[src/rtl/dcache_filler.sv]
// rtl/dcache_filler.sv - byte-serial load filler with optional aligned-word d-cache refill
// Optional refill path enabled by DCACHE_REFILL_EN.
module dcache_filler (
    input  logic        clk,
    input  logic        rst,
    input  logic        req_valid,
    input  logic [31:0] req_addr,
    input  logic [2:0]  req_type,
    output logic        req_ready,
    output logic        resp_valid,
    output logic [31:0] resp_data,
    output logic        mem_rd_en,
    output logic [31:0] mem_addr,
    input  logic [7:0]  mem_din,
    output logic        cache_write_bit,
    output logic [2:0]  cache_write_type,
    output logic [31:0] cache_write_addr,
    output logic [7:0]  cache_write_data
);
    localparam logic [1:0] S_IDLE = 2'd0;
    localparam logic [1:0] S_READ = 2'd1;
    localparam logic [1:0] S_DONE = 2'd2;

    logic [1:0]  state_q, state_d;
    logic [31:0] addr_q, addr_d;
    logic [2:0]  type_q, type_d;
    logic [2:0]  cnt_q, cnt_d;
    logic [31:0] result_q, result_d;
    logic [31:0] resp_q, resp_d;
    logic [2:0]  nbytes;
    logic [1:0]  cap_idx;
    logic        issue;
    logic        capture;

    always_comb begin
        case (type_q)
            3'b000, 3'b100: nbytes = 3'd1;
            3'b001, 3'b101: nbytes = 3'd2;
            default:        nbytes = 3'd4;
        endcase
    end

    // cnt_q counts READ cycles: it issues byte cnt_q and captures byte cnt_q-1.
    assign cap_idx = 2'(cnt_q - 3'd1);
    assign issue   = !rst && (state_q == S_READ) && (cnt_q < nbytes);
    assign capture = !rst && (state_q == S_READ) && (cnt_q != 3'd0);

    always_comb begin
        state_d  = state_q;
        addr_d   = addr_q;
        type_d   = type_q;
        cnt_d    = cnt_q;
        result_d = result_q;
        resp_d   = resp_q;
        case (state_q)
            S_IDLE: begin
                if (req_valid) begin
                    addr_d   = req_addr;
                    type_d   = req_type;
                    cnt_d    = 3'd0;
                    result_d = 32'd0;
                    state_d  = S_READ;
                end
            end
            S_READ: begin
                cnt_d = cnt_q + 3'd1;
                if (cnt_q != 3'd0) begin
                    result_d[{cap_idx, 3'b000} +: 8] = mem_din;
                end
                if (cnt_q == nbytes) begin
                    state_d = S_DONE;
                    case (type_q)
                        3'b000:  resp_d = {{24{result_d[7]}}, result_d[7:0]};
                        3'b100:  resp_d = {24'd0, result_d[7:0]};
                        3'b001:  resp_d = {{16{result_d[15]}}, result_d[15:0]};
                        3'b101:  resp_d = {16'd0, result_d[15:0]};
                        default: resp_d = result_d;
                    endcase
                end
            end
            default: state_d = S_IDLE;
        endcase
    end

    always_ff @(posedge clk or posedge rst) begin
        if (rst) begin
            state_q  <= S_IDLE;
            addr_q   <= 32'd0;
            type_q   <= 3'd0;
            cnt_q    <= 3'd0;
            result_q <= 32'd0;
            resp_q   <= 32'd0;
        end else begin
            state_q  <= state_d;
            addr_q   <= addr_d;
            type_q   <= type_d;
            cnt_q    <= cnt_d;
            result_q <= result_d;
            resp_q   <= resp_d;
        end
    end

    assign req_ready  = !rst && (state_q == S_IDLE);
    assign resp_valid = !rst && (state_q == S_DONE);
    assign resp_data  = resp_q;
    assign mem_rd_en  = issue;
    assign mem_addr   = issue ? (addr_q + 32'(cnt_q)) : 32'd0;

`ifdef DCACHE_REFILL_EN
    logic refill_ok;
    // Only aligned, non-IO word loads are worth installing in the cache.
    assign refill_ok        = (type_q == 3'b010) && (addr_q[1:0] == 2'b00) && (addr_q[17:16] != 2'b11);
    assign cache_write_bit  = capture && refill_ok;
    assign cache_write_type = cache_write_bit ? 3'b010 : 3'b000;
    assign cache_write_addr = cache_write_bit ? (addr_q + 32'(cap_idx)) : 32'd0;
    assign cache_write_data = cache_write_bit ? mem_din : 8'd0;
`else
    assign cache_write_bit  = 1'b0;
    assign cache_write_type = 3'b000;
    assign cache_write_addr = 32'd0;
    assign cache_write_data = 8'd0;
`endif
endmodule

[config.mk]
export PLATFORM = asap7
export DESIGN_NAME = dcache_filler
export DESIGN_NICKNAME = d
export VERILOG_FILES = /design/src/rtl/dcache_filler.sv
export SDC_FILE = /design/constraint.sdc
export NUM_CORES = 1
export LEC_CHECK = 0
export ABC_AREA = 1
export BUFFER_PORTS_ARGS = -buffer_cell BUFx4_ASAP7_75t_R
export CAP_MARGIN = 20
export CORE_AREA = 0.8 0.8 14.2 14.4
export CORNER = TC
export DETAILED_ROUTE_END_ITERATION = 8
export DIE_AREA = 0 0 15 15.2
export PLACE_DENSITY = 0.81
export SYNTH_ARGS = -nofsm -noshare
export SYNTH_HDL_FRONTEND = slang
export SYNTH_SLANG_ARGS = --single-unit
[constraint.sdc]
# times in ps, capacitances in fF
create_clock -name clk -period 530 [get_ports clk]
set_clock_uncertainty 20 [all_clocks]
set_input_delay 0 -clock clk [delete_from_list [all_inputs] [get_ports clk]]
set_output_delay 0 -clock clk [all_outputs]
set_load 1 [all_outputs]
==> impl_metrics.json, run 1 <==
{
  "status": "finished clean",
  "ys.flop_type": "DFFASRHQNx1",
  "fmax_mhz": 2178,
  "start_kind": "flip-flop",
  "synth_area_um2": 99.79,
  "row_count": 50,
  "worstSetupPathType": "flip-flop to primary output",
  "drt_iter0_markers": 170,
  "path_clk_slew_ps": 32,
  "grt_pass1_wl_um": 3488,
  "final-hold-violation-count": 0,
  "hp-start": "req_addr[29]",
  "fin_crit_ps": 459.1,
  "design_area_um2": 130.0,
  "place_area_um2": 114.4,
  "grt_pass1_vias": 7519,
  "worst_slew_pin_slew_ps": 234.8,
  "vias": 7886,
  "cts_buffer_depth": 2,
  "grt_usage_pct": 11.77,
  "end_kind": "primary output",
  "die_h_um": 15.20,
  "min_period_over_period_pct": 86.62,
  "syn_area_per_cell_um2": 0.1260,
  "area_growth_pct": 30.24,
  "wire_per_inst_um": 1.694,
  "path_max_fanout": 7,
  "vias_per_cell": 6.209,
  "grt_max_degree": 72,
  "cap_violations": 0,
  "fin_tns_setup_ps": 0,
  "drc": 0,
  "cts_buffers": 9,
  "diodes": 0,
  "clock_latency_ps": 69,
  "worst_r2r_path_depth": 7,
  "ir_drop_mv": 4.732,
  "cts_tree": "built",
  "rsz0062_at_grt": "no",
  "post_cts_resize_count": 0,
  "crit_start": "cnt_q[0]$_DFFE_PP0P_",
  "leakagePower_nw": 90.98,
  "drive_gt1_share_pct": 32.05,
  "yosys_register_bits": 104,
  "dieArea_um2": 228.0,
  "timing.rr.start": "cnt_q[0]$_DFFE_PP0P_",
  "ys_warn_count": 1,
  "clock-sinks": 104,
  "power_density_nw_per_um2": 11620,
  "port_buffers": 112,
  "max_slew_margin_pct": 26.64,
  "min_path_type": "primary input to flip-flop",
  "ys_seq_area_share_pct": 39.51,
  "drt_pass1_iterations": 4,
  "die_w_um": 15,
  "gp_congestion": 0.5763,
  "antenna_left": 0,
  "design.core.area_um2": 180.1,
  "cts_root_buf": "BUFx4",
  "final_nets": 1212,
  "syn_inst": 792,
  "arrival_ps": 439,
  "synth_cell_type_count": 33,
  "slew_viol_final": 0,
  "wl_um": 2152,
  "htree_levels": 3,
  "start_util_pct": 55.42,
  "grt-ovfl-total": 0,
  "place_hpwl_um": 1489,
  "io_pins": 157,
  "setup-violations-final": 0,
  "required_ps": 510,
  "hold_path_depth": 6,
  "synthArstFlopShare_pct": 100.0
}
[synthesized netlist by cell type, types with 2 or more instances]
cell	count	share of area [%]
INVx1	104	4.6
OAI21x1	31	3.6
NAND2x1	51	4.5
AO32x1	26	3.0
BUFx6f	2	0.29
NAND3x1	11	1.8
INVx2	2	0.12
AOI21x1	52	6.1
NAND2x2	6	0.88
AND4x1	4	0.41
NOR2x2	2	0.29
BUFx3	9	0.79
DFFASRHQNx1	104	40
NOR2x1	167	15
BUFx2	74	5.4
OA21x2	14	1.4
XOR2x2	3	0.48
AO21x1	71	6.2
AND3x1	11	0.96
OR3x1	8	0.70
AND2x2	24	2.1
NOR3x1	5	0.80
[critical path, cell delays in order, from the launching register on]
cell and delay (ps):
DFFASRHQNx1 117, NOR2x2 37, FAx1 44, INVx1 19, AOI21x1 18, NOR2x1 21, AND2x2 34, XOR2x2 37
NOR2x1 10, BUFx4 30
[report_power, final]
| part | internal, W | switching (W) | leakage, nW |
|---|---|---|---|
| sequential | 0.000376 | 0.000116 | 17.4 |
| combinational | 0.000403 | 0.000481 | 71.4 |
| clock | 0.0000460 | 0.0000883 | 2.25 |
[logic make-up (layout without fill, tap and decap cells)]
| kind of cell | after synthesis | in the layout | share of synthesized area, % |
|---|---|---|---|
| and+or+nand+nor | 290 | 290 | 27.12 |
| AOI/OAI and AO/OA | 197 | 197 | 20.79 |
| buffers and inverters | 195 | 427 | 11.81 |
| DFF | 104 | 104 | 39.51 |
| xor gates and xnor gates | 3 | 3 | 0.4822 |
| other | 2 | 148 | 0.08767 |
| adders and majority gates | 1 | 1 | 0.2046 |
[per-layer routing]
layer	wire length, µm	vias up	track usage (%)
M1	-	3072	-
M2	698	4208	24.61
M3	1180	496	26.67
M4	193	110	2.794
M5	79	0	2.974
M6	0	0	0
M7	0	-	0
[layout make-up]
cell class              count  area (µm²)
fillers                   948       50.10
multi-input cells         491       48.49
flip-flops and latches    104       39.42
repair buffers            303       25.47
tie cells                 148       6.474
inverters                 108       4.957
well taps                 100       2.916
clock inverters             6       1.137
clock buffers              10       1.094
[layout by cell type (no fill, tap or decap), drive strengths merged]
cell	instances
TIEHI	104
OAI22	1
NAND3	11
OR2	1
AO32	26
AND4	4
CKINVDC	2
OA21	14
NOR2	169
TIELO	44
AO21	72
AND2	24
XOR2	3
AOI22	1
AND3	11
INV	112
FA	1
NOR3	5
OAI21	31
AOI21	52
NAND2	57
DFFASRHQN	104
OR3	8
BUF	313
[repair_timing]
action,in CTS,in global routing
hold buffers,171,12
setup buffers,0,0
endpoints found under the hold margin,123,12
[worst paths after layout]
kind,slack (ps),endpoint
setup / recovery,71,mem_addr[14]
hold / removal,2,addr_q[29]$_DFFE_PP0P_
setup reg to reg,116,resp_data[22]$_DFFE_PP0P_
hold reg to reg,35,resp_data[4]$_DFFE_PP0P_
max in group asynchronous,422,resp_data[22]$_DFFE_PP0P_
min in group asynchronous,7,addr_q[2]$_DFFE_PP0P_
[through the flow]
step	std cells	total power [W]	hold WS, ps	utilization [%]	setup WS (ps)
3_3_place_gp	1071	0.001299	12.26	63.53	125.6
3_5_place_dp	1071	0.001308	12.38	63.53	118.5
5_1_grt	1270	0.001570	0.006377	72.18	52.11
4_1_cts	1258	0.001505	0.01529	71.69	69.17
2_1_floorplan	938	0.001172	-12.10	-	109.5
6_report	1270	0.001510	2.247	72.18	70.93
[flip-flops by register name (all words and copies together), names as in the netlist]
signal	count
addr_q	32
result_q	32
state_q	2
type_q	3
cnt_q	3
resp_data	32
(Power assumes the default switching activity.)
==> run 2, diff against run 1 <==
ABC_AREA = not set   (was 1)
CORE_AREA = 0.8 0.8 13.9 14.1   (was 0.8 0.8 14.2 14.4)
DIE_AREA = 0 0 14.7 14.9   (was 0 0 15 15.2)
PLACE_DENSITY = 0.8   (was 0.81)
==> impl_metrics.json, run 2 <==
{
  "dp.cells": 953,
  "gp_congestion": 0.5752,
  "area_growth_pct": 30.83,
  "clock_latency_ps": 68,
  "die_h_um": 14.90,
  "setup_slack_ps": 39.29,
  "cp-endpoint": "mem_addr[21]",
  "power_density_nw_per_um2": 13080,
  "worst_r2r_path_depth": 7,
  "timing.rr.start": "cnt_q[0]$_DFFE_PP0P_",
  "end_kind": "primary output",
  "min_period_over_period_pct": 92.59,
  "start_util_pct": 53.92,
  "fin_crit_ps": 490.7,
  "dieArea_um2": 219.0,
  "grt_usage_pct": 12.60,
  "ys_seq_area_share_pct": 42.29,
  "grt_max_degree": 74,
  "grt-ovfl-total": 0,
  "wire_per_inst_um": 1.943,
  "synth.most_common_cell": "DFFASRHQNx1",
  "setup-violations-final": 0,
  "leakagePower_nw": 86.25,
  "layout_common_cells": "BUFx2 (175), BUFx4 (121), DFFASRHQNx1 (104), TIEHIx1 (104), OA21x2 (67)",
  "synth_top_area_cell": "DFFASRHQNx1",
  "syn_inst": 686,
  "worst_slew_pin_slew_ps": 245.8,
  "cts_tree": "built",
  "cts_buffers": 9,
  "synth_cell_type_count": 38,
  "path_clk_slew_ps": 31,
  "diodes": 0,
  "fmax_mhz": 2038,
  "worstSetupPathType": "flip-flop to primary output",
  "htree_levels": 3,
  "fin_tns_setup_ps": 0,
  "rsz0062_at_grt": "no",
  "antenna_left": 0,
  "wl_m2_um": 694,
  "wl_um": 2223,
  "place_ws_ps": 98.59,
  "reg2reg_to": "resp_data[7]$_DFFE_PP0P_",
  "clock-sinks": 104,
  "row_count": 49,
  "drive_gt1_share_pct": 41.97,
  "final_nets": 1088,
  "syn_area_per_cell_um2": 0.1359,
  "min_path_type": "primary input to async pin",
  "synthArstFlopShare_pct": 100.0,
  "drc": 0,
  "port_buffers": 112,
  "status": "finished clean",
  "ir_drop_mv": 3.976,
  "ys_warn_count": 1,
  "design.core.area_um2": 172.9,
  "max_slew_margin_pct": 23.20,
  "arrival_ps": 471,
  "final-hold-violation-count": 0,
  "drt_iter0_markers": 296,
  "r2r_slack_ps": 79,
  "slew_viol_final": 0,
  "grt_pass1_wl_um": 3572,
  "vias": 7882,
  "required_ps": 510,
  "cap_violations": 0,
  "path_max_fanout": 27,
  "start_kind": "flip-flop",
  "post-cts-setup-buffers": 0,
  "synth_area_um2": 93.23,
  "io_pins": 157,
  "yosys-top-cells-count": "DFFASRHQNx1 (104), BUFx2 (87), OA21x2 (67)",
  "die_w_um": 14.70,
  "grt_pass1_vias": 7346,
  "final_common_cell": "BUFx2",
  "m4WireLength_um": 322,
  "ys.flop_type": "DFFASRHQNx1",
  "place_hpwl_um": 1440,
  "instances_no_fill": 1144,
  "cts_root_buf": "BUFx4",
  "yosys_register_bits": 104,
  "place_area_um2": 107.3,
  "vias_per_cell": 6.890,
  "synthTopCellsByArea": "DFFASRHQNx1 (42%), OA21x2 (7.3%), BUFx2 (6.8%)",
  "wl_m3_um": 1128,
  "cts_buffer_depth": 2,
  "drt_pass1_iterations": 3,
  "design_area_um2": 122.0,
  "crit_start": "cnt_q[0]$_DFFE_PP0P_",
  "yosysTopAreaCellShare_pct": 42.29
}
==> run 2: power by group <==
part	internal (W)	switching (W)
clock	0.0000486	0.0000803
combinational	0.000521	0.000440
sequential	0.000396	0.000110
==> run 2: logic make-up after synthesis <==
group | after synthesis | synth area share, %
buffers and inverters | 161 | 10.92
AO/OA/AOI/OAI | 188 | 23.29
other | 2 | 0.09384
adder cells (fa/ha/maj) | 2 | 0.3597
XOR/XNOR | 11 | 1.892
flip-flops | 104 | 42.29
AND/OR/NAND/NOR | 218 | 21.16
==> run 2: layer usage <==
| layer | track usage [%] | vias up | part of all wire, % |
|---|---|---|---|
| M1 | - | 2867 | - |
| M2 | 27.50 | 4214 | 31 |
| M3 | 26.10 | 709 | 51 |
| M4 | 4.244 | 92 | 14 |
| M5 | 3.878 | 0 | 3.5 |
| M6 | 0 | 0 | 0 |
| M7 | 0 | - | 0 |
==> run 2: stage by stage <==
step | total power, W | hold slack (ps) | util, %
after global placement | 0.001371 | 12.80 | 62.04
after floorplan | 0.001219 | -9.910 | -
after detailed placement | 0.001386 | 14.51 | 62.04
after CTS | 0.001582 | 1.122 | 70.46
after global routing | 0.001653 | 0.4346 | 70.54
final | 0.001596 | 2.851 | 70.54
==> run 2: worst max-delay path: stages, from the launching register on <==
cell	delay [ps]
DFFASRHQNx1	94
INVx1	68
AO21x1	35
AO21x1	48
INVx2	59
OA211x2	65
BUFx4	28
==> run 2: worst min path at each step <==
stage                 startpoint                      end  slack, ps  depth (start not counted)
floorplan             mem_din[0]  result_q[0]$_DFFE_PP0P_        -10                          1
global route        req_addr[20]   addr_q[20]$_DFFE_PP0P_        0.4                          6
finish                       rst    addr_q[9]$_DFFE_PP0P_          3                          5
CTS                 req_addr[18]   addr_q[18]$_DFFE_PP0P_          1                          6
global placement             rst   state_q[0]$_DFFE_PP0P_         13                          2
detailed placement           rst   state_q[0]$_DFFE_PP0P_         15                          2
==> run 2: what timing repair did <==
action / 4_1_cts / 5_1_grt
endpoints found under the hold margin: 107 / 2
hold buffers: 173 / 2
gates resized for setup: 0 / 0
==> run 2: layout make-up <==
class / count / area [µm²]
fill: 765 / 50.93
multi-input combinational: 419 / 43.54
sequential: 104 / 39.42
timing repair buffer: 295 / 24.89
tie: 148 / 6.474
tap: 98 / 2.858
inverter: 64 / 2.843
clock buffer: 11 / 1.268
clock inverter: 5 / 0.6707
